This run uses the ASAP7 PDK with modified .lib files. The gates' delay, capacitance and power values were changed, so the results differ from those of the original ASAP7. The other PDK files (.lef, .gds, wire RC) are unchanged.

--- src/rtl/ps2_kb_writer_pkg.sv ---
// Shared keyboard-event definitions: info-word address, event field positions,
// PS/2 prefix codes and the frame receiver state type.
package ps2_kb_writer_pkg;

  localparam logic [31:0] KB_INFO_ADDR_DEFAULT = 32'h0050_0000;

  localparam logic [7:0] PS2_EXT = 8'hE0;
  localparam logic [7:0] PS2_BRK = 8'hF0;

  localparam int unsigned EV_CODE_LSB = 0;
  localparam int unsigned EV_EXT_BIT  = 8;
  localparam int unsigned EV_BRK_BIT  = 9;
  localparam int unsigned EV_SEQ_LSB  = 16;

  typedef enum logic [1:0] {
    FR_IDLE,
    FR_DATA,
    FR_PARITY,
    FR_STOP
  } frame_state_t;

  function automatic logic [31:0] make_event(input logic [15:0] seq,
                                             input logic        brk,
                                             input logic        ext,
                                             input logic [7:0]  code);
    logic [31:0] w;
    w = '0;
    w[EV_CODE_LSB +: 8]  = code;
    w[EV_EXT_BIT]        = ext;
    w[EV_BRK_BIT]        = brk;
    w[EV_SEQ_LSB +: 16]  = seq;
    return w;
  endfunction

endpackage

--- src/rtl/ps2_kb_writer_frame_rx.sv ---
// PS/2 device-to-host frame receiver: pin synchronisers, falling-edge detect,
// 11-bit frame FSM, inactivity timeout and odd-parity/stop check.
module ps2_frame_rx
  import ps2_kb_writer_pkg::*;
#(
  parameter int unsigned TIMEOUT_CYCLES = 50000
) (
  input  logic       clk,
  input  logic       rst_n,
  input  logic       ps2_clk,
  input  logic       ps2_data,
  output logic       byte_valid,
  output logic [7:0] rx_byte,
  output logic       frame_err
);

  localparam int unsigned TW = (TIMEOUT_CYCLES > 2) ? $clog2(TIMEOUT_CYCLES) : 1;
  localparam logic [TW-1:0] TMO_LAST = TW'(TIMEOUT_CYCLES - 1);

  logic clk_meta, clk_sync, clk_prev;
  logic data_meta, data_sync;
  logic fall;

  frame_state_t state, state_nx;
  logic [7:0]    shift_q;
  logic [2:0]    bit_cnt;
  logic          parity_q;
  logic [TW-1:0] tmo_cnt;
  logic          tmo_hit;
  logic          stop_edge;
  logic          frame_ok;

  // Synchronisers idle high so reset does not fabricate a falling edge.
  always_ff @(posedge clk or negedge rst_n) begin
    if (!rst_n) begin
      clk_meta  <= 1'b1;
      clk_sync  <= 1'b1;
      clk_prev  <= 1'b1;
      data_meta <= 1'b1;
      data_sync <= 1'b1;
    end else begin
      clk_meta  <= ps2_clk;
      clk_sync  <= clk_meta;
      clk_prev  <= clk_sync;
      data_meta <= ps2_data;
      data_sync <= data_meta;
    end
  end

  assign fall    = clk_prev & ~clk_sync;
  // An edge in the same cycle as the final timeout count takes precedence.
  assign tmo_hit = (state != FR_IDLE) && !fall && (tmo_cnt == TMO_LAST);

  always_ff @(posedge clk or negedge rst_n) begin
    if (!rst_n) begin
      state <= FR_IDLE;
    end else begin
      state <= state_nx;
    end
  end

  always_comb begin
    state_nx = state;
    if (tmo_hit) begin
      state_nx = FR_IDLE;
    end else if (fall) begin
      unique case (state)
        FR_IDLE:   if (!data_sync) state_nx = FR_DATA;
        FR_DATA:   if (bit_cnt == 3'd7) state_nx = FR_PARITY;
        FR_PARITY: state_nx = FR_STOP;
        FR_STOP:   state_nx = FR_IDLE;
      endcase
    end
  end

  always_ff @(posedge clk or negedge rst_n) begin
    if (!rst_n) begin
      shift_q  <= '0;
      bit_cnt  <= '0;
      parity_q <= 1'b0;
      tmo_cnt  <= '0;
    end else begin
      if (fall || state == FR_IDLE) begin
        tmo_cnt <= '0;
      end else if (tmo_cnt != TMO_LAST) begin
        tmo_cnt <= tmo_cnt + 1'b1;
      end
      if (fall) begin
        unique case (state)
          FR_IDLE:   bit_cnt <= '0;
          FR_DATA: begin
            shift_q <= {data_sync, shift_q[7:1]};
            bit_cnt <= bit_cnt + 3'd1;
          end
          FR_PARITY: parity_q <= data_sync;
          FR_STOP:   ;
        endcase
      end
    end
  end

  always_comb begin
    stop_edge  = (state == FR_STOP) && fall;
    frame_ok   = data_sync && ((^shift_q) ^ parity_q);
    byte_valid = stop_edge && frame_ok;
    frame_err  = stop_edge && !frame_ok;
    rx_byte    = shift_q;
  end

endmodule

--- src/rtl/ps2_kb_writer.sv ---
// PS/2 keyboard event producer: folds E0/F0 prefixes into one event word and
// writes it, tagged with a sequence number, to the keyboard info register.
module ps2_kb_writer
  import ps2_kb_writer_pkg::*;
#(
  parameter logic [31:0] KB_INFO_ADDR   = KB_INFO_ADDR_DEFAULT,
  parameter int unsigned TIMEOUT_CYCLES = 50000
) (
  input  logic        clk,
  input  logic        rst_n,
  input  logic        ps2_clk,
  input  logic        ps2_data,
  output logic [31:0] kb_wraddr,
  output logic [31:0] kb_wrdata,
  output logic        kb_we,
  output logic [7:0]  err_cnt
);

  logic        byte_valid;
  logic [7:0]  rx_byte;
  logic        frame_err;
  logic        ext, brk;
  logic [15:0] seq;
  logic [15:0] seq_nx;

  ps2_frame_rx #(
    .TIMEOUT_CYCLES(TIMEOUT_CYCLES)
  ) u_rx (
    .clk       (clk),
    .rst_n     (rst_n),
    .ps2_clk   (ps2_clk),
    .ps2_data  (ps2_data),
    .byte_valid(byte_valid),
    .rx_byte   (rx_byte),
    .frame_err (frame_err)
  );

  assign kb_wraddr = KB_INFO_ADDR;
  assign seq_nx    = seq + 16'd1;

  // Prefix flags are sticky until an event is written or a bad frame arrives.
  always_ff @(posedge clk or negedge rst_n) begin
    if (!rst_n) begin
      kb_we     <= 1'b0;
      kb_wrdata <= '0;
      seq       <= '0;
      err_cnt   <= '0;
      ext       <= 1'b0;
      brk       <= 1'b0;
    end else begin
      kb_we <= 1'b0;
      if (frame_err) begin
        if (err_cnt != 8'hFF) err_cnt <= err_cnt + 8'd1;
        ext <= 1'b0;
        brk <= 1'b0;
      end else if (byte_valid) begin
        if (rx_byte == PS2_EXT) begin
          ext <= 1'b1;
        end else if (rx_byte == PS2_BRK) begin
          brk <= 1'b1;
        end else begin
          kb_we     <= 1'b1;
          kb_wrdata <= make_event(seq_nx, brk, ext, rx_byte);
          seq       <= seq_nx;
          ext       <= 1'b0;
          brk       <= 1'b0;
        end
      end
    end
  end

endmodule

--- config.mk ---
export PLATFORM = asap7
export DESIGN_NAME = ps2_kb_writer
export DESIGN_NICKNAME = d
export VERILOG_FILES = /design/src/rtl/ps2_kb_writer_pkg.sv /design/src/rtl/ps2_kb_writer_frame_rx.sv /design/src/rtl/ps2_kb_writer.sv
export SDC_FILE = /design/constraint.sdc
export NUM_CORES = 1
export LEC_CHECK = 0
export ABC_AREA = 1
export BC_NLDM_LIB_FILES = /design/modified/asap7sc7p5t_AO_RVT_FF_nldm_211120.lib /design/modified/asap7sc7p5t_INVBUF_RVT_FF_nldm_220122.lib /design/modified/asap7sc7p5t_OA_RVT_FF_nldm_211120.lib /design/modified/asap7sc7p5t_SIMPLE_RVT_FF_nldm_211120.lib /design/modified/asap7sc7p5t_SEQ_RVT_FF_nldm_220123.lib
export BUFFER_PORTS_ARGS = -buffer_cell BUFx2_ASAP7_75t_R
export CAP_MARGIN = 20
export CORE_MARGIN = 1
export CORE_UTILIZATION = 25
export CORNER = BC
export CTS_BUF_LIST = BUFx2_ASAP7_75t_R BUFx4_ASAP7_75t_R BUFx8_ASAP7_75t_R
export DETAILED_ROUTE_END_ITERATION = 10
export HOLD_SLACK_MARGIN = 5.0
export PLACE_DENSITY = 0.52
export SYNTH_ARGS = -nofsm -noshare
export SYNTH_HDL_FRONTEND = slang
export SYNTH_SLANG_ARGS = --single-unit
--- constraint.sdc ---
# times in ps, capacitances in fF
create_clock -name clk -period 190 [get_ports clk]
set_input_delay 9.5 -clock clk [delete_from_list [all_inputs] [get_ports clk]]
set_output_delay 9.5 -clock clk [all_outputs]
set_load 5 [all_outputs]
--- asap7_excerpts/config.mk ---
# Excerpt of asap7/config.mk
# The design's config.mk overrides what is set with ?=.
export DONT_USE_CELLS          = *x1p*_ASAP7* *xp*_ASAP7*
export DONT_USE_CELLS          += SDF* ICG*
export IO_PLACER_H             ?= M4
export IO_PLACER_V             ?= M5
export PLACE_DENSITY ?= 0.60
export MIN_ROUTING_LAYER       ?= M2
export MIN_CLK_ROUTING_LAYER   ?= M4
export MAX_ROUTING_LAYER       ?= M7
--- asap7_excerpts/tech.lef ---
# Excerpt of asap7/lef/asap7_tech_1x_201209.lef
LAYER M1
  TYPE ROUTING ;
  DIRECTION VERTICAL ;
  PITCH 0.036 ;
  WIDTH 0.018 ;
END M1
LAYER M2
  TYPE ROUTING ;
  DIRECTION HORIZONTAL ;
  WIDTH 0.018 ;
  PITCH 0.045 0.036 ;
END M2
LAYER M3
  TYPE ROUTING ;
  DIRECTION VERTICAL ;
  PITCH 0.036 ;
  WIDTH 0.018 ;
END M3
LAYER M4
  TYPE ROUTING ;
  DIRECTION HORIZONTAL ;
  PITCH 0.048 ;
  WIDTH 0.024 ;
END M4
LAYER M5
  TYPE ROUTING ;
  DIRECTION VERTICAL ;
  PITCH 0.048 ;
  WIDTH 0.024 ;
END M5
LAYER M6
  TYPE ROUTING ;
  DIRECTION HORIZONTAL ;
  PITCH 0.064 ;
  WIDTH 0.032 ;
END M6
LAYER M7
  TYPE ROUTING ;
  DIRECTION VERTICAL ;
  PITCH 0.064 ;
  WIDTH 0.032 ;
  TYPE ROUTING ;
  DIRECTION VERTICAL ;
END M7
# Excerpt of asap7/lef/asap7sc7p5t_28_R_1x_220121a.lef
SITE asap7sc7p5t
  CLASS CORE ;
  SIZE 0.054 BY 0.270 ;
END asap7sc7p5t
--- asap7_excerpts/setRC.tcl ---
# Excerpt of asap7/setRC.tcl
# kohm/um and fF/um, for estimates until the routed wires are extracted.
set_layer_rc -layer M2 -resistance 4.62311E-02 -capacitance 1.84542E-01
set_layer_rc -layer M3 -resistance 3.63251E-02 -capacitance 1.53955E-01
set_layer_rc -layer M4 -resistance 2.03083E-02 -capacitance 1.89434E-01
set_layer_rc -layer M5 -resistance 1.93005E-02 -capacitance 1.71593E-01
set_layer_rc -layer M6 -resistance 1.18619E-02 -capacitance 1.76146E-01
set_layer_rc -layer M7 -resistance 1.25311E-02 -capacitance 1.47030E-01
set_wire_rc -signal -resistance 3.23151E-02 -capacitance 1.73323E-01
set_wire_rc -clock -resistance 5.13971E-02 -capacitance 1.44549E-01
--- asap7_excerpts/modified/cells.lib ---
/* Modified .lib (not the original ASAP7 values) */
/* Excerpt of the modified library that the flow read. Cells: for some kinds of gate, the type with
   the most instances after synthesis (run 1). It also covers part of the worst setup path after
   layout (run 1). Some of that path's arcs have their delay table, with only the index points near
   the path's slews and loads. Where several tables fit an arc's edges, the slowest sets its delay;
   tables that set no delay on this path are left out. Further tables are examples, with their first
   few index points only. All files have the units and conditions of the first. Other cells,
   attributes and tables are omitted. */
/* /design/modified/asap7sc7p5t_AO_RVT_FF_nldm_211120.lib (modified) */
library (asap7sc7p5t_AO_RVT_FF_nldm_211120) {
  delay_model : table_lookup;
  capacitive_load_unit (1,ff);
  leakage_power_unit : "1pW";
  time_unit : "1ps";
  voltage_unit : "1V";
  nom_voltage : 0.77;
  lu_table_template (delay_template_7x7_x1) {
    variable_1 : input_net_transition;
    variable_2 : total_output_net_capacitance;
  }
  cell (AO21x1_ASAP7_75t_R) {
    area : 0.08748;
    leakage_power () {
      value : 159.929;
    }
    pin (Y) {
      direction : output;
      function : "(A1 * A2) + (B)";
      timing () {
        related_pin : "A1";
        timing_sense : positive_unate;
        timing_type : combinational;
        cell_rise (delay_template_7x7_x1) {
          index_1 ("5, 10, 20");
          index_2 ("0.72, 1.44, 2.88");
          values ( \
            "11.5672, 13.7011, 17.5232", \
            "12.3908, 14.5282, 18.3452", \
            "13.7545, 15.9309, 19.7886" \
          );
        }
      }
    }
    pin (A1) {
      direction : input;
      capacitance : 0.675809;
    }
    pin (A2) {
      direction : input;
      capacitance : 0.691249;
    }
    pin (B) {
      direction : input;
      capacitance : 0.691565;
    }
  }
}
/* /design/modified/asap7sc7p5t_INVBUF_RVT_FF_nldm_220122.lib (modified) */
library (asap7sc7p5t_INVBUF_RVT_FF_nldm_211120) {
  lu_table_template (delay_template_7x7_x1) {
    variable_1 : input_net_transition;
    variable_2 : total_output_net_capacitance;
  }
  cell (BUFx2_ASAP7_75t_R) {
    area : 0.0729;
    leakage_power () {
      value : 173.087;
    }
    pin (Y) {
      direction : output;
      function : "A";
    }
    pin (A) {
      direction : input;
      capacitance : 0.617435;
    }
  }
  cell (BUFx6f_ASAP7_75t_R) {
    area : 0.1458;
    pin (Y) {
      direction : output;
      function : "A";
      timing () {
        related_pin : "A";
        timing_sense : positive_unate;
        timing_type : combinational;
        cell_rise (delay_template_7x7_x1) {
          index_1 ("10, 20, 40");
          index_2 ("5.76, 11.52, 23.04");
          values ( \
            "9.67835, 11.6294, 15.2427", \
            "11.3901, 13.3495, 16.9848", \
            "13.7492, 15.7578, 19.3917" \
          );
        }
      }
    }
    pin (A) {
      direction : input;
      capacitance : 1.42648;
    }
  }
  cell (INVx1_ASAP7_75t_R) {
    area : 0.04374;
    leakage_power () {
      value : 45.3365;
    }
    pin (Y) {
      direction : output;
      function : "!A";
    }
    pin (A) {
      direction : input;
      capacitance : 0.615344;
    }
  }
  cell (INVx4_ASAP7_75t_R) {
    area : 0.08748;
    pin (Y) {
      direction : output;
      function : "!A";
      timing () {
        related_pin : "A";
        timing_sense : negative_unate;
        timing_type : combinational;
        cell_rise (delay_template_7x7_x1) {
          index_1 ("10, 20");
          index_2 ("2.88, 5.76");
          values ( \
            "7.1378, 9.70147", \
            "9.37121, 12.7223" \
          );
        }
      }
    }
    pin (A) {
      direction : input;
      capacitance : 2.33397;
    }
  }
}
/* /design/modified/asap7sc7p5t_OA_RVT_FF_nldm_211120.lib (modified) */
library (asap7sc7p5t_OA_RVT_FF_nldm_211120) {
  lu_table_template (delay_template_7x7_x1) {
    variable_1 : input_net_transition;
    variable_2 : total_output_net_capacitance;
  }
  power_lut_template (power_template_7x7_x1) {
    variable_1 : input_transition_time;
    variable_2 : total_output_net_capacitance;
  }
  cell (OAI21x1_ASAP7_75t_R) {
    area : 0.11664;
    leakage_power () {
      value : 259.156;
    }
    pin (Y) {
      direction : output;
      function : "(!A1 * !A2) + (!B)";
      timing () {
        related_pin : "B";
        timing_sense : negative_unate;
        timing_type : combinational;
        when : "(!A1 * A2)";
        cell_rise (delay_template_7x7_x1) {
          index_1 ("10, 20");
          index_2 ("0.72, 1.44");
          values ( \
            "4.21236, 5.16657", \
            "5.48172, 6.77961" \
          );
        }
      }
      internal_power () {
        related_pin : "B";
        when : "(!A1 * A2)";
        rise_power (power_template_7x7_x1) {
          index_1 ("5, 10, 20");
          index_2 ("0.72, 1.44, 2.88");
          values ( \
            "0.309348, 0.31533, 0.323649", \
            "0.302182, 0.305791, 0.313418", \
            "0.302268, 0.305007, 0.307861" \
          );
        }
      }
    }
    pin (A1) {
      direction : input;
      capacitance : 1.16486;
    }
    pin (A2) {
      direction : input;
      capacitance : 1.01418;
    }
    pin (B) {
      direction : input;
      capacitance : 1.29616;
    }
  }
}
/* /design/modified/asap7sc7p5t_SIMPLE_RVT_FF_nldm_211120.lib (modified) */
library (asap7sc7p5t_SIMPLE_RVT_FF_nldm_250407) {
  lu_table_template (delay_template_7x7) {
    variable_1 : input_net_transition;
    variable_2 : total_output_net_capacitance;
  }
  power_lut_template (power_template_7x7) {
    variable_1 : input_transition_time;
    variable_2 : total_output_net_capacitance;
  }
  cell (AND3x1_ASAP7_75t_R) {
    area : 0.08748;
    cell_leakage_power : 93.4993;
    leakage_power () {
      value : 93.4993;
    }
    pin (Y) {
      direction : output;
      function : "(A * B * C)";
      timing () {
        related_pin : "A";
        timing_sense : positive_unate;
        timing_type : combinational;
        cell_rise (delay_template_7x7) {
          index_1 ("5, 10, 20");
          index_2 ("0.72, 1.44");
          values ( \
            "12.3465, 14.3531", \
            "13.3308, 15.3262", \
            "15.2819, 17.2878" \
          );
        }
      }
    }
    pin (A) {
      direction : input;
      capacitance : 0.764387;
    }
    pin (B) {
      direction : input;
      capacitance : 0.716563;
    }
    pin (C) {
      direction : input;
      capacitance : 0.755138;
    }
  }
  cell (NAND2x1_ASAP7_75t_R) {
    area : 0.08748;
    cell_leakage_power : 165.032;
    leakage_power () {
      value : 165.032;
    }
    pin (Y) {
      direction : output;
      function : "(!A) + (!B)";
      timing () {
        related_pin : "A";
        timing_sense : negative_unate;
        timing_type : combinational;
        cell_rise (delay_template_7x7) {
          index_1 ("5, 10, 20");
          index_2 ("0.72, 1.44");
          values ( \
            "7.057, 8.87905", \
            "8.54852, 10.3815", \
            "11.1878, 13.3687" \
          );
        }
      }
    }
    pin (A) {
      direction : input;
      capacitance : 1.39188;
    }
    pin (B) {
      direction : input;
      capacitance : 1.39391;
    }
  }
  cell (NOR2x1_ASAP7_75t_R) {
    area : 0.08748;
    cell_leakage_power : 67.4332;
    leakage_power () {
      value : 67.4332;
    }
    pin (Y) {
      direction : output;
      function : "(!A * !B)";
    }
    pin (A) {
      direction : input;
      capacitance : 1.41627;
    }
    pin (B) {
      direction : input;
      capacitance : 1.43545;
    }
  }
  cell (NOR2x2_ASAP7_75t_R) {
    area : 0.1458;
    pin (Y) {
      direction : output;
      function : "(!A * !B)";
      timing () {
        related_pin : "B";
        timing_sense : negative_unate;
        timing_type : combinational;
        cell_fall (delay_template_7x7) {
          index_1 ("20, 40, 80");
          index_2 ("5.76, 11.52");
          values ( \
            "13.6997, 19.7307", \
            "17.5156, 24.9895", \
            "22.64, 32.5015" \
          );
        }
      }
    }
    pin (A) {
      direction : input;
      capacitance : 2.7408;
    }
    pin (B) {
      direction : input;
      capacitance : 2.89455;
    }
  }
  cell (OR4x1_ASAP7_75t_R) {
    area : 0.10206;
    cell_leakage_power : 131.8;
    leakage_power () {
      value : 131.8;
    }
    pin (Y) {
      direction : output;
      function : "(A) + (B) + (C) + (D)";
      timing () {
        related_pin : "A";
        timing_sense : positive_unate;
        timing_type : combinational;
        cell_rise (delay_template_7x7) {
          index_1 ("5, 10, 20");
          index_2 ("0.72, 1.44, 2.88");
          values ( \
            "9.56564, 11.5407, 15.2447", \
            "10.9324, 12.9098, 16.6247", \
            "12.8164, 14.8333, 18.5798" \
          );
        }
      }
    }
    pin (A) {
      direction : input;
      capacitance : 0.643791;
    }
    pin (B) {
      direction : input;
      capacitance : 0.601372;
    }
    pin (C) {
      direction : input;
      capacitance : 0.600087;
    }
    pin (D) {
      direction : input;
      capacitance : 0.617834;
    }
  }
  cell (TIEHIx1_ASAP7_75t_R) {
    area : 0.04374;
    cell_leakage_power : 2.14482;
    leakage_power () {
      value : 2.14482;
    }
    pin (H) {
      direction : output;
      function : "1";
    }
  }
  cell (XNOR2x2_ASAP7_75t_R) {
    area : 0.16038;
    pin (Y) {
      direction : output;
      function : "(A * B) + (!A * !B)";
      timing () {
        related_pin : "B";
        timing_sense : negative_unate;
        timing_type : combinational;
        when : "!A";
        cell_fall (delay_template_7x7) {
          index_1 ("10, 20");
          index_2 ("1.44, 2.88, 5.76");
          values ( \
            "18.5473, 20.4118, 23.4721", \
            "19.9227, 21.7881, 24.8553" \
          );
        }
      }
    }
    pin (A) {
      direction : input;
      capacitance : 0.952371;
    }
    pin (B) {
      direction : input;
      capacitance : 0.892619;
    }
  }
  cell (XOR2x2_ASAP7_75t_R) {
    area : 0.16038;
    cell_leakage_power : 339.098;
    leakage_power () {
      value : 339.098;
    }
    pin (Y) {
      direction : output;
      function : "(A * !B) + (!A * B)";
      internal_power () {
        related_pin : "B";
        rise_power (power_template_7x7) {
          index_1 ("5, 10, 20");
          index_2 ("1.44, 2.88, 5.76");
          values ( \
            "1.22081, 1.23356, 1.2546", \
            "1.20925, 1.22458, 1.24122", \
            "1.2027, 1.21708, 1.23573" \
          );
        }
      }
    }
    pin (A) {
      direction : input;
      capacitance : 0.876327;
    }
    pin (B) {
      direction : input;
      capacitance : 0.951931;
    }
  }
}
/* /design/modified/asap7sc7p5t_SEQ_RVT_FF_nldm_220123.lib (modified) */
library (asap7sc7p5t_SEQ_RVT_FF_nldm_220123) {
  lu_table_template (delay_template_7x7) {
    variable_1 : input_net_transition;
    variable_2 : total_output_net_capacitance;
  }
  power_lut_template (passive_power_template_7x1) {
    variable_1 : input_transition_time;
  }
  cell (DFFASRHQNx1_ASAP7_75t_R) {
    area : 0.37908;
    leakage_power () {
      value : 551.039;
    }
    pin (QN) {
      direction : output;
      function : "IQN";
      timing () {
        related_pin : "CLK";
        timing_sense : non_unate;
        timing_type : rising_edge;
        cell_fall (delay_template_7x7) {
          index_1 ("10, 20");
          index_2 ("1.44, 2.88, 5.76");
          values ( \
            "48.2746, 55.5387, 66.6136", \
            "51.49, 58.764, 69.8395" \
          );
        }
      }
    }
    pin (CLK) {
      direction : input;
      capacitance : 0.513215;
      internal_power () {
        when : "(!D * !RESETN * !SETN * !QN)";
        rise_power (passive_power_template_7x1) {
          index_1 ("5, 10");
          values ( \
            "0.398055, 0.392295" \
          );
        }
      }
    }
    pin (D) {
      direction : input;
      capacitance : 0.635898;
    }
    pin (RESETN) {
      direction : input;
      capacitance : 0.818967;
    }
    pin (SETN) {
      direction : input;
      capacitance : 1.18775;
    }
    ff (IQN,IQNN) {
      clear : "!SETN";
      clocked_on : "CLK";
      next_state : "!D";
      preset : "!RESETN";
    }
  }
}
# results with the modified .lib
## Yosys cells after proc, flatten, opt, wreduce, memory -nomap -nowiden

Index checks and enable logic that the tools add are counted.

| storage, ports and cells | value |
|---|---|
| ROM bits | 0 |
| output and inout bits | 73 |
| memories | 0 |
| word-level logic and storage cells | 83 |
| bits of input ports | 4 |
| bits in registers | 88 |
| RAM bits | 0 |
| bits in latches | 0 |

| operators by class | value |
|---|---|
| add/subtract/negate cells | 4 |
| shifts and indexed selects | 0 |
| mux-type cells | 20 |
| eq/ne operators | 13 |
| bitwise operators | 6 |
| $mul | 0 |
| magnitude comparators | 0 |
| div/mod/pow operators | 0 |
| reductions and logical operators | 24 |

Operators with widths:

| kind | count |
|---|---|
| $add 16x1->16 const B | 2 |
| $mux 16 | 2 |
| $eq 16x16->1 const B | 1 |
| $eq 8x8->1 const B | 2 |
| $ne 16x16->1 const B | 1 |
| $mux 1 | 12 |
| $reduce_and 2->1 | 6 |
| $reduce_bool 2->1 | 5 |
| $add 8x1->8 const B | 1 |
| $mux 2 | 4 |
| $ne 8x8->1 const B | 1 |
| $pmux 2 s4 | 1 |
| $reduce_xor 8->1 | 1 |
| $logic_and 1x1->1 | 6 |
| $ne 3x3->1 const B | 2 |
| $pmux 3 s2 | 1 |
| $eq 2x2->1 const B | 2 |
| $not 1->1 | 4 |
| $reduce_and 4->1 | 1 |
| $add 3x1->3 const B | 1 |
| $eq 3x3->1 const B | 1 |
| $ne 3x1->1 const B | 1 |
| $reduce_and 3->1 | 1 |
| $eq 2x1->1 const B | 1 |
| 6 further kinds | 7 |

## Depth between registers and ports, before layout

Gate-level depths: netlist (run 1).

| depth | value |
|---|---|
| depth after elaboration | 7 |
| mapped depth | 10 |
| depth with buffers taken out | 8 |

## By module

Synthesis (run 1) repeated with hierarchy kept, for this count alone.

| unflattened totals | value |
|---|---|
| cell total of the unflattened synthesis | 484 |
| area, all modules | 66.674 µm² |

Modules (own cells, without submodules):

| module | cells each | sequential area each (µm²) | area an instance (µm²) | instances |
|---|---|---|---|---|
| ps2_kb_writer | 275 | 14.026 | 36.392 | 1 |
| ps2_frame_rx | 209 | 13.268 | 30.283 | 1 |

## Worst setup path before layout (run 1)

No wires, ideal clock.

| timing | value |
|---|---|
| path kind | reg-to-reg |
| from | reg u_rx.shift_q[3] (netlist: u_rx.rx_byte[3]) |
| to | reg kb_wrdata[6] |
| buffers on the path | 1 |
| stages on the path, launching flop included | 10 |
| arrival | 193.2 ps |
| setup slack | -20.6 ps |
| setup time | 17.5 ps |
| clock period less this slack | 210.6 ps |
| required time | 172.5 ps |
| cells stage by stage | DFFASRHQNx1 -> XOR2x2 -> XOR2x1 -> XNOR2x2 -> OAI21x1 -> NOR2x2 -> INVx3 -> BUFx3 -> OAI21x1 -> OAI21x1 |

| between the ends | value |
|---|---|
| longest elaborated chain between the ends | 7 |
| elaborated cells between the ends (all ways) | 12 |
| classes of those cells | eq/ne: 2; bitwise: 4; reduce/logical: 6 |

RTL lines:

| what | RTL line | RTL |
|---|---|---|
| start, declared | ps2_kb_writer_frame_rx.sv:25 | `logic [7:0] shift_q;` |
| start signal, assigned | ps2_kb_writer_frame_rx.sv:92 | `shift_q <= {data_sync, shift_q[7:1]};` |
| $reduce_xor 8->1 | ps2_kb_writer_frame_rx.sv:104 | `frame_ok = data_sync && ((^shift_q) ^ parity_q);` |
| $xor 1x1->1 | ps2_kb_writer_frame_rx.sv:104 |  |
| $logic_and 1x1->1 | ps2_kb_writer_frame_rx.sv:104 |  |
| $logic_not 1->1 | ps2_kb_writer_frame_rx.sv:106 | `frame_err = stop_edge && !frame_ok;` |
| $logic_and 1x1->1 | ps2_kb_writer_frame_rx.sv:106 |  |
| $not 1->1 (no line) | - |  |
| $reduce_and 4->1 (no line) (*) | - |  |
| end signal, assigned | ps2_kb_writer.sv:63 | `kb_wrdata <= make_event(seq_nx, brk, ext, rx_byte);` |
| end, declared | ps2_kb_writer.sv:14 | `output logic [31:0] kb_wrdata,` |

Mark *: on every way between the ends. The rest lies on a longest branch, timed or not.
A chain may end at the register's enable or synchronous reset.

## Final worst setup path (run 1)

| timing | value |
|---|---|
| from | reg u_rx.shift_q[0] (netlist: u_rx.rx_byte[0]) |
| to | reg seq[4] |

| between the ends | value |
|---|---|
| longest elaborated chain between the ends | 7 |
| elaborated cells between the ends (all ways) | 12 |
| classes of those cells | eq/ne: 2; bitwise: 4; reduce/logical: 6 |

RTL lines:

| what | RTL line | RTL |
|---|---|---|
| $reduce_xor 8->1 | ps2_kb_writer_frame_rx.sv:104 |  |
| $xor 1x1->1 | ps2_kb_writer_frame_rx.sv:104 |  |
| $logic_and 1x1->1 | ps2_kb_writer_frame_rx.sv:104 |  |
| $logic_not 1->1 | ps2_kb_writer_frame_rx.sv:106 |  |
| $logic_and 1x1->1 | ps2_kb_writer_frame_rx.sv:106 |  |
| $not 1->1 (no line) | - |  |
| $reduce_and 4->1 (no line) (*) | - |  |
| end signal, assigned | ps2_kb_writer.sv:64 | `seq <= seq_nx;` |
| end, declared | ps2_kb_writer.sv:23 | `logic [15:0] seq;` |

Marks and branches as above.

## Cells and area after synthesis (run 1), for the excerpt's cell types

Instances and area:

| cell | count | area (µm²) |
|---|---|---|
| OAI21x1 | 76 | 8.865 |
| DFFASRHQNx1 | 72 | 27.294 |
| INVx1 | 61 | 2.668 |
| BUFx2 | 45 | 3.280 |
| XOR2x2 | 28 | 4.491 |
| NOR2x1 | 25 | 2.187 |
| AND3x1 | 21 | 1.837 |
| AO21x1 | 20 | 1.750 |
| NAND2x1 | 13 | 1.137 |
| OR4x1 | 7 | 0.714 |
| XNOR2x2 | 5 | 0.802 |
| NOR2x2 | 2 | 0.292 |
| BUFx6f | 1 | 0.146 |
| TIEHIx1 | 1 | 0.044 |
| other types (18) | 60 | 6.036 |
| total | 437 | 61.542 |

## Slew, load and delay along the final worst setup path (run 1)

Loads are pin plus wire capacitance. Wire resistance can move a delay away from a plain table lookup.

| start of the path | value |
|---|---|
| path kind | reg-to-reg |
| clock arrival at the launching flip-flop | 32.2 ps |

Arcs:

| cell | timing arc | edges | input wire delay (ps) | input slew (ps) | fanout | output load (fF) | cell delay (ps) | arrival at the output (ps) |
|---|---|---|---|---|---|---|---|---|
| DFFASRHQNx1 | CLK to QN | rise to fall | 0.0 | 14.1 | 2 | 1.83 | 51.5 | 83.7 |
| XOR2x2 | B to Y | fall to rise | 0.1 | 24.8 | 1 | 1.53 | 21.3 | 105.1 |
| XOR2x1 | B to Y | rise to rise | 0.1 | 6.8 | 2 | 2.52 | 13.4 | 118.5 |
| XNOR2x2 | B to Y | rise to fall | 0.1 | 14.7 | 1 | 1.32 | 19.0 | 137.7 |
| OAI21x1 | A1 to Y | fall to rise | 0.1 | 5.9 | 2 | 4.04 | 11.8 | 149.6 |
| NOR2x2 | B to Y | rise to fall | 0.5 | 21.5 | 3 | 5.90 | 13.9 | 164.0 |
| INVx4 | A to Y | fall to rise | 0.4 | 17.8 | 3 | 3.09 | 9.0 | 173.4 |
| BUFx6f | A to Y | rise to rise | 0.2 | 10.7 | 13 | 17.64 | 11.1 | 184.7 |
| OAI21x1 | A1 to Y | rise to fall | 5.8 | 23.3 | 1 | 1.37 | 7.0 | 197.5 |
| OAI21x1 | B to Y | fall to rise | 0.1 | 11.7 | 1 | 0.86 | 4.6 | 202.2 |

| at the end point | value |
|---|---|
| arrival | 202.3 ps |
| required time | 206.5 ps |
| setup slack | 4.1 ps |

# results with the modified .lib
==> results of run 1 <==
[registers in the layout (all words and copies together) (netlist names), 2 cells and up]
register      flops
u_rx.tmo_cnt     16
seq              15
kb_wrdata        11
err_cnt           8
u_rx.rx_byte      8
u_rx.bit_cnt      3
u_rx.state        2
[worst reg2reg max path, stage by stage, from the launching register on]
cell	delay (ps)
DFFASRHQNx1	51
XOR2x2	21
XOR2x1	13
XNOR2x2	19
OAI21x1	12
NOR2x2	14
INVx4	9
BUFx6f	11
OAI21x1	13
OAI21x1	5
[stage by stage]
step                instances  instance area, um2  hold WS (ps)  worst slack (ps)  TNS [ps]
finish                    717               75.12         6.920             4.146         0
global route              717               75.12         6.301            0.1908         0
CTS                       716               75.01         6.888             4.579         0
detailed placement        684               72.00         5.575             8.376         0
global placement          684               72.00         5.610             10.13         0
floorplan                 545               66.41        -20.16            -19.46    -424.8
[logic make-up (layout without fill, tap and decap cells)]
group	after synthesis	count (layout)	synth area share (%)
buf+inv	120	178	11.44
compound gates	113	113	20.45
simple gates	95	95	14.45
flops	72	72	44.35
xor+xnor	35	35	9.168
other cells	2	110	0.1421
[area by class of cell]
type | count | area share [%]
Sequential cell | 72 | 36.34
Multi-Input combinational cell | 243 | 36.12
Timing Repair Buffer | 93 | 10.02
Tie cell | 110 | 6.405
Tap cell | 114 | 4.425
Inverter | 69 | 4.231
Clock buffer | 10 | 1.456
Clock inverter | 6 | 1.009
[power by group through the flow]
stage	logic (uW)	registers (uW)	clock network, uW
after floorplan	1010	712	0
after CTS	1260	688	429
after global routing	1320	694	447
after global placement	1240	698	0
after detailed placement	1250	700	0
final	1250	687	418
[worst paths after layout]
check                                  to  slack [ps]
setup / recovery                   seq[4]           4
hold / removal                 err_cnt[6]           7
setup reg to reg                   seq[4]           4
hold reg to reg             u_rx.clk_sync          36
max in group asynchronous          seq[9]         150
min in group clk           u_rx.data_meta           9
[timing repair]
action	CTS	global route
hold buffers	16	0
endpoints found under the hold margin	34	0
gates resized for setup	0	1
setup buffers	0	1
endpoints found under the setup margin	0	13
[synthesized netlist by cell type, drive strengths merged]
cell type and n:
XOR2 30, OAI22 1, BUF 51, OR4 8, TIEHI 1, AND4 7
OR2 3, AND5 1, OAI21 76, DFFASRHQN 72, AND2 12, NAND3 2
OA211 1, INV 69, NAND2 14, XNOR2 5, OA21 7, TIELO 1
AOI211 1, AOI21 7, AO21 20, AND3 21, NOR2 27
[layer usage]
metal | track usage (%) | vias up | share of wire [%]
M7 | 0 | - | 0
M6 | 0 | 0 | 0
M5 | 1.373 | 0 | 3.1
M4 | 2.092 | 43 | 6.4
M3 | 9.649 | 147 | 50
M2 | 10.44 | 2282 | 40
M1 | - | 1574 | -
[layout by cell type, fill, tap and decap left out, types with 2 or more instances in the layout]
| cell | instances |
|---|---|
| OAI21x1 | 76 |
| TIEHIx1 | 74 |
| DFFASRHQNx1 | 72 |
| INVx1 | 61 |
| BUFx2 | 54 |
| TIELOx1 | 36 |
| BUFx3 | 36 |
| XOR2x2 | 28 |
| NOR2x1 | 25 |
| AO21x1 | 20 |
| AND3x1 | 20 |
| NAND2x1 | 13 |
| AND2x2 | 12 |
| BUFx4 | 9 |
| AND4x1 | 7 |
| OR4x1 | 7 |
| AOI21x1 | 7 |
| OA21x2 | 7 |
| INVx2 | 6 |
| INVx4 | 6 |
| XNOR2x2 | 5 |
| OR2x2 | 3 |
| BUFx6f | 3 |
| XOR2x1 | 2 |
| NOR2x2 | 2 |
| NAND3x1 | 2 |
==> results.yml, run 1 <==
final_layout:
  drive_gt1_share_pct: 29.52
  area_delta_synth_final_pct: 22.06
  diodes: 0
  final-seq-area_um2: 27.29
  multi_input_area_um2: 27.13
  num-fill-cells: 1146
  final_nets: 602
  fin_util_pct: 31.17
yosys:
  netlist_area_um2: 61.54
  ys_seq_elements: 72
  synth_area_leaders: "DFFASRHQNx1 44%, OAI21x1 14%, XOR2x2 7.3%, BUFx2 5.3%, INVx1 4.3%"
  yosysTopAreaCellShare_pct: 44.35
  yosys_warnings: 1
  synth.distinct_cells: 32
  synth_top_area_cell: "DFFASRHQNx1"
  postSynthCellCount: 437
  yosysSeqAreaShare_pct: 44.35
  syn_avg_cell_area_um2: 0.1408
drt:
  dr_wl_m4_um: 75
  drt_wl_total_um: 1174
  firstDrtPassIters: 3
  via_per_inst: 5.643
  vias: 4046
  drt_iter0_markers: 91
  antenna_left: 0
  drcViolationCount: 0
  m3WireLength_um: 587
  drt-m2-wl_um: 474
  wl_per_cell_um: 1.637
critical_path:
  critPathMaxStageDelay_ps: 51
  worst_setup_path_start_kind: "register"
  cp.depth: 9
  worstPathRequired_ps: 206
  r2r_cells: 9
  slowest_stage: "DFFASRHQNx1"
  arrival_ps: 202
  crit_family: "XOR/XNOR gates"
  crit_top_cell: "OAI21x1"
  path_cells: "XOR2x2 -> XOR2x1 -> XNOR2x2 -> OAI21x1 -> NOR2x2 -> INVx4 -> BUFx6f -> OAI21x1 -> OAI21x1"
  regToRegStartpoint: "u_rx.rx_byte[0]"
  crit_buf_inv: 2
  crit_type: "register to register"
  cp_max_fo: 13
  endpoint_kind: "register"
  critPathLaunch: "u_rx.rx_byte[0]"
pwr:
  max-vdd-ir-drop_mv: 12.03
  clkPwrFrac_pct: 17.7
  internal-power_uw: 1310
  p_switching_uw: 1049
  power_per_cell_area_nw_per_um2: 31410
  power.total_uw: 2359
  pwr-share-comb_pct: 53.2
  p_leak_uw: 0.08539
  seq_power_share_pct: 29.1
  swShare_pct: 44.48
global_route:
  track_usage_pct: 4.817
  grt_pass1_wl_um: 1959
  grt-ovfl-total: 0
  grt_pass1_vias: 4073
  grt_max_degree: 36
placed_design:
  place_congestion: 0.5135
  io_buffers: 38
  hpwl_um: 899.6
floorplanning:
  coreArea_um2: 241.0
  die_area_um2: 312.9
  rows: 57
  die_x_um: 17.69
  start_util_pct: 25.54
  die_h_um: 17.69
  ios: 77
flow_run:
  cap_violations: 0
sta:
  period_share_pct: 97.82
  slew_violations: 0
  fmax_mhz: 5381
  finalHoldViolCount: 0
  slew_headroom_pct: 74.78
  setup_viol: 0
  worst_pin_slew_ps: 80.70
  clock_skew_ps: 2.678
  final.min_clock_period_ps: 185.9
  rsz0062_at_grt: "false"
clock_tree:
  clockRootBuffer: "BUFx4"
  cts_made_buffers: 9
  clock_sinks: 72
  clk_pin_slew_worst_paths_ps: 14
  cts_tree: "built"
  clock_latency_ps: 32
  htreeDepth: 3
  cts_buffer_depth: 2
worst_hold_path:
  hp-class: "input pin to asynchronous set/reset pin"
run_status:
  outcome: "completed"
(Power assumes the default switching activity.)
==> inputs of run 2 (changes only) <==
REMOVE_ABC_BUFFERS = 1   (was default)
# results with the modified .lib
==> run 2 against run 1 <==
  * Hold slack worse by 0.35 ps
  * Power down 2.1%
  * Final area down 0.99%
  * Clock power down 6.5%
  * Clock skew about the same
  * Largest power group unchanged
  * Highest routed layer unchanged
==> results.yml, run 2 (same netlist as run 1, synthesis figures left out) <==
run_status:
  outcome: "completed"
sta:
  slew_violations: 0
  worst_pin_slew_ps: 75.57
  period_share_pct: 97.95
  setup_viol: 0
  finalHoldViolCount: 0
  rsz0062_at_grt: "true"
  clock_skew_ps: 2.721
  slew_headroom_pct: 76.38
  holdWs_ps: 6.570
  final.min_clock_period_ps: 186.1
  setup-tns-final_ps: 0
  fmax_mhz: 5373
final_layout:
  layout_commonest_cell: "OAI21x1"
  reg_top3: "u_rx.tmo_cnt (16), seq (15), kb_wrdata (11)"
  diodes: 0
  largest_reg_flops: 16
  final_cell_mix: "76 x OAI21x1, 74 x TIEHIx1, 72 x DFFASRHQNx1"
  drive_gt1_share_pct: 28.76
  area_delta_synth_final_pct: 20.85
  regMostFlops: "u_rx.tmo_cnt"
  final_nets: 597
  fin_util_pct: 30.86
  fin_area_um2: 74.37
placed_design:
  hpwl_um: 869.9
  placed_cell_area_um2: 71.62
  place_congestion: 0.5406
  io_buffers: 38
clock_tree:
  cts_tree: "built"
  clock_sinks: 72
  clockRootBuffer: "BUFx4"
  clk_pin_slew_worst_paths_ps: 14
  cts_made_buffers: 9
  clock_latency_ps: 32
  htreeDepth: 3
  postCtsSetupRepairBufs: 0
  cts_buffer_depth: 2
critical_path:
  rrSetupSlack_ps: 4
  arrival_ps: 203
  worst_setup_path_start_kind: "register"
  crit_type: "register to register"
  endpoint_kind: "register"
  cp_max_fo: 14
  worstPathRequired_ps: 207
floorplanning:
  start_util_pct: 25.54
  die_area_um2: 312.9
  rows: 57
  ios: 77
  coreArea_um2: 241.0
  die_x_um: 17.69
  die_h_um: 17.69
pwr:
  p_leak_uw: 0.08386
  power_per_cell_area_nw_per_um2: 31060
  max-vdd-ir-drop_mv: 11.90
drt:
  drt_iter0_markers: 94
  top_layer: "M5"
  drt-m2-wl_um: 456
  dr_wl_m4_um: 77
  drcViolationCount: 0
  vias: 4035
  wl_per_cell_um: 1.583
  firstDrtPassIters: 2
  m3WireLength_um: 560
  drt_wl_total_um: 1127
  antenna_left: 0
  via_per_inst: 5.667
global_route:
  grt_pass1_vias: 3955
  grt_pass1_wl_um: 1874
  track_usage_pct: 4.534
  grt_max_degree: 40
  grt-ovfl-total: 0
worst_hold_path:
  hp-class: "input pin to asynchronous set/reset pin"
flow_run:
  cap_violations: 0
==> run 2: cell types whose count changed in the layout (fill, tap and decap cells not counted), sizes merged <==
cell     before  now
CKINVDC       1    0
INV          74   76
BUF         103   97
==> run 2: final cells by class <==
type / instances / area [um2]
clock buffers: 9 / 0.9185
fillers: 1132 / 166.6
flip-flops and latches: 72 / 27.29
clock inverters: 7 / 0.6124
repair buffers: 88 / 7.144
multi-input cells: 243 / 27.12
well taps: 114 / 3.324
tie cells: 110 / 4.811
inverters: 69 / 3.149
==> run 2: per-layer routing <==
layer | vias to the layer above | global-route usage, %
M7 | - | 0
M6 | 0 | 0
M5 | 0 | 1.373
M4 | 40 | 1.821
M3 | 173 | 9.122
M2 | 2260 | 9.844
M1 | 1562 | -
==> run 2: where the power goes <==
group	leakage, uW	switching, uW	internal [uW]
Clock	0.00200	228	162
Sequential	0.0216	67.4	621
Combinational	0.0603	738	493
==> run 2: worst max-delay path, cell delays in order (launching register included) <==
cell,delay (ps)
DFFASRHQNx1,52
XOR2x2,21
XOR2x1,14
XNOR2x2,19
OAI21x1,11
NOR2x2,14
INVx3,10
BUFx6f,12
OAI21x1,7
OAI21x1,5
==> run 2: path summary, 6_finish.rpt <==
| kind | start | end | depth (start not counted) |
|---|---|---|---|
| max | u_rx.rx_byte[1] | seq[11] | 9 |
| min | rst_n | seq[1] | 6 |
| max reg2reg | u_rx.rx_byte[1] | seq[11] | 9 |
| min reg2reg | u_rx.data_meta | u_rx.data_sync | 1 |
| max in group asynchronous | rst_n | u_rx.bit_cnt[2] | 6 |
| min in group clk | ps2_data | u_rx.data_meta | 6 |
==> run 2: per-stage QoR <==
stage | power, uW | setup slack (ps) | cells
finish | 2310 | 3.891 | 712
global route | 2399 | -1.886 | 712
CTS | 2316 | 3.707 | 712
detailed placement | 1915 | 6.315 | 680
global placement | 1900 | 8.862 | 680
floorplan | 1585 | -103.9 | 494
==> run 2: repair_timing <==
action | CTS | global route
hold endpoints to repair | 35 | 0
endpoints found under the setup margin | 0 | 11
resized for setup | 0 | 2
hold buffers | 16 | 0
==> inputs of run 3 (changes only) <==
CORE_UTILIZATION = 30   (was 25)
PLACE_DENSITY = 0.58   (was 0.52)
# results with the modified .lib
==> run 3 against run 2 <==
  * Sequential power about the same
  * Clock skew down 0.57 ps
  * Power up 0.88%
  * Final area down 0.29%
  * Maximum frequency up 1.4%
  * First-iteration DRC count down 27%
  * Critical path type unchanged
  * Largest power group unchanged
  * Highest routed layer unchanged
==> results.yml, run 3 (same netlist as run 1, synthesis figures left out) <==
run_status:
  outcome: "completed"
placed_design:
  dp.cells: 670
  io_buffers: 38
  place_congestion: 0.5312
  hpwl_um: 834.5
final_layout:
  largest_reg_flops: 16
  final_cell_mix: "76 x OAI21x1, 74 x TIEHIx1, 72 x DFFASRHQNx1"
  area_delta_synth_final_pct: 20.49
  diodes: 0
  stdcell_count: 703
  drive_gt1_share_pct: 28.88
  layout_commonest_cell: "OAI21x1"
  final_nets: 598
  reg_top3: "u_rx.tmo_cnt (16), seq (15), kb_wrdata (11)"
  regMostFlops: "u_rx.tmo_cnt"
sta:
  period_share_pct: 96.60
  setup-tns-final_ps: 0
  fmax_mhz: 5449
  finalHoldViolCount: 0
  final.min_clock_period_ps: 183.5
  slew_violations: 0
  worst_pin_slew_ps: 71.27
  rsz0062_at_grt: "false"
  slew_headroom_pct: 77.73
  holdWs_ps: 8.481
  clock_skew_ps: 2.151
  setup_viol: 0
critical_path:
  regToRegStartpoint: "u_rx.clk_sync"
  worstPathRequired_ps: 205
  endpoint_kind: "register"
  crit_top_cell: "INVx2"
  crit_type: "register to register"
  path_cells: "INVx2 -> OR4x2 -> INVx2 -> OAI21x1 -> NOR2x1 -> INVx2 -> OAI21x1"
  cp_max_fo: 6
  critPathMaxStageDelay_ps: 52
  critPathLaunch: "u_rx.clk_sync"
  worst_setup_path_start_kind: "register"
  slowest_stage: "DFFASRHQNx1"
  arrival_ps: 199
pwr:
  max-vdd-ir-drop_mv: 13.30
  power.total_uw: 2330
  power_per_cell_area_nw_per_um2: 31420
  p_leak_uw: 0.08423
global_route:
  grt-ovfl-total: 0
  grt_use_m4_pct: 1.956
  m3_usage_pct: 10.31
  globalRoutem2Util_pct: 11.47
  track_usage_pct: 5.268
  grt_max_degree: 29
  grt_pass1_vias: 3894
  grt_most_used_layer: "M2"
  grt_pass1_wl_um: 1823
drt:
  drt_wl_total_um: 1107
  dr_wl_m4_um: 96
  vias: 4051
  drt-m2-wl_um: 424
  drt_iter0_markers: 69
  drcViolationCount: 0
  via_per_inst: 5.762
  antenna_left: 0
  wl_per_cell_um: 1.575
  m3WireLength_um: 542
  firstDrtPassIters: 2
clock_tree:
  clock_sinks: 72
  clock_latency_ps: 31
  clk_pin_slew_worst_paths_ps: 12
  cts_tree: "built"
  cts_made_buffers: 9
  clockRootBuffer: "BUFx4"
  cts_buffer_depth: 2
  htreeDepth: 3
floorplanning:
  start_util_pct: 30.75
  coreArea_um2: 200.2
  ios: 77
  die_h_um: 16.32
  die_x_um: 16.32
  rows: 52
  die_area_um2: 266.4
worst_hold_path:
  hp-class: "input pin to asynchronous set/reset pin"
flow_run:
  cap_violations: 0
-- run 3: what timing repair did --
item	CTS	global route
endpoints found under the hold margin	35	0
endpoints found under the setup margin	0	3
hold buffers	16	0
resized for setup	0	1
setup buffers	0	1
-- run 3: final cells by class --
cell class / count / area (um2)
Clock buffer: 10 / 1.094
Multi-Input combinational cell: 243 / 27.13
Tap cell: 104 / 3.033
Sequential cell: 72 / 27.29
Timing Repair Buffer: 89 / 7.173
Fill cell: 1016 / 126.0
Tie cell: 110 / 4.811
Inverter: 69 / 3.149
Clock inverter: 6 / 0.4666
-- run 3: worst max-delay path, delay by kind of cell (launching register included) --
kind | cells | cell delay [ps]
AOI/OAI and AO/OA | 2 | 20
DFF | 1 | 52
and+or+nand+nor | 2 | 47
buffers and inverters | 3 | 45
-- run 3: routing by layer --
| layer | part of all wire, % | vias to the layer above |
|---|---|---|
| M6 | 0 | 0 |
| M4 | 8.7 | 53 |
| M1 | - | 1565 |
| M2 | 38 | 2251 |
| M5 | 4.0 | 0 |
| M3 | 49 | 182 |
| M7 | 0 | - |
-- run 3: path summary, 6_finish.rpt --
path	endpoint	slack, ps	depth (start not counted)
worst max-delay path	err_cnt[3]	6	7
worst min-delay path	err_cnt[7]	8	6
worst max register to register	err_cnt[3]	6	7
worst min register to register	u_rx.data_sync	36	1
max in group asynchronous	u_rx.tmo_cnt[1]	152	6
min in group clk	u_rx.clk_meta	9	6
-- run 3: stage by stage --
step	area (um2)	util (%)	worst slack (ps)
finish	74.15	37.05	6.469
CTS	73.99	36.97	5.361
floorplan	62.37	-	-103.9
detailed placement	71.27	35.61	8.265
global placement	71.27	35.61	9.837
global route	74.15	37.05	0.8145
-- run 3: where the power goes --
| part | internal (uW) | total, uW | switching, uW |
|---|---|---|---|
| Clock | 185 | 403 | 218 |
| Sequential | 621 | 687 | 66.4 |
| Combinational | 501 | 1240 | 739 |
| Total | 1310 | 2330 | 1020 |
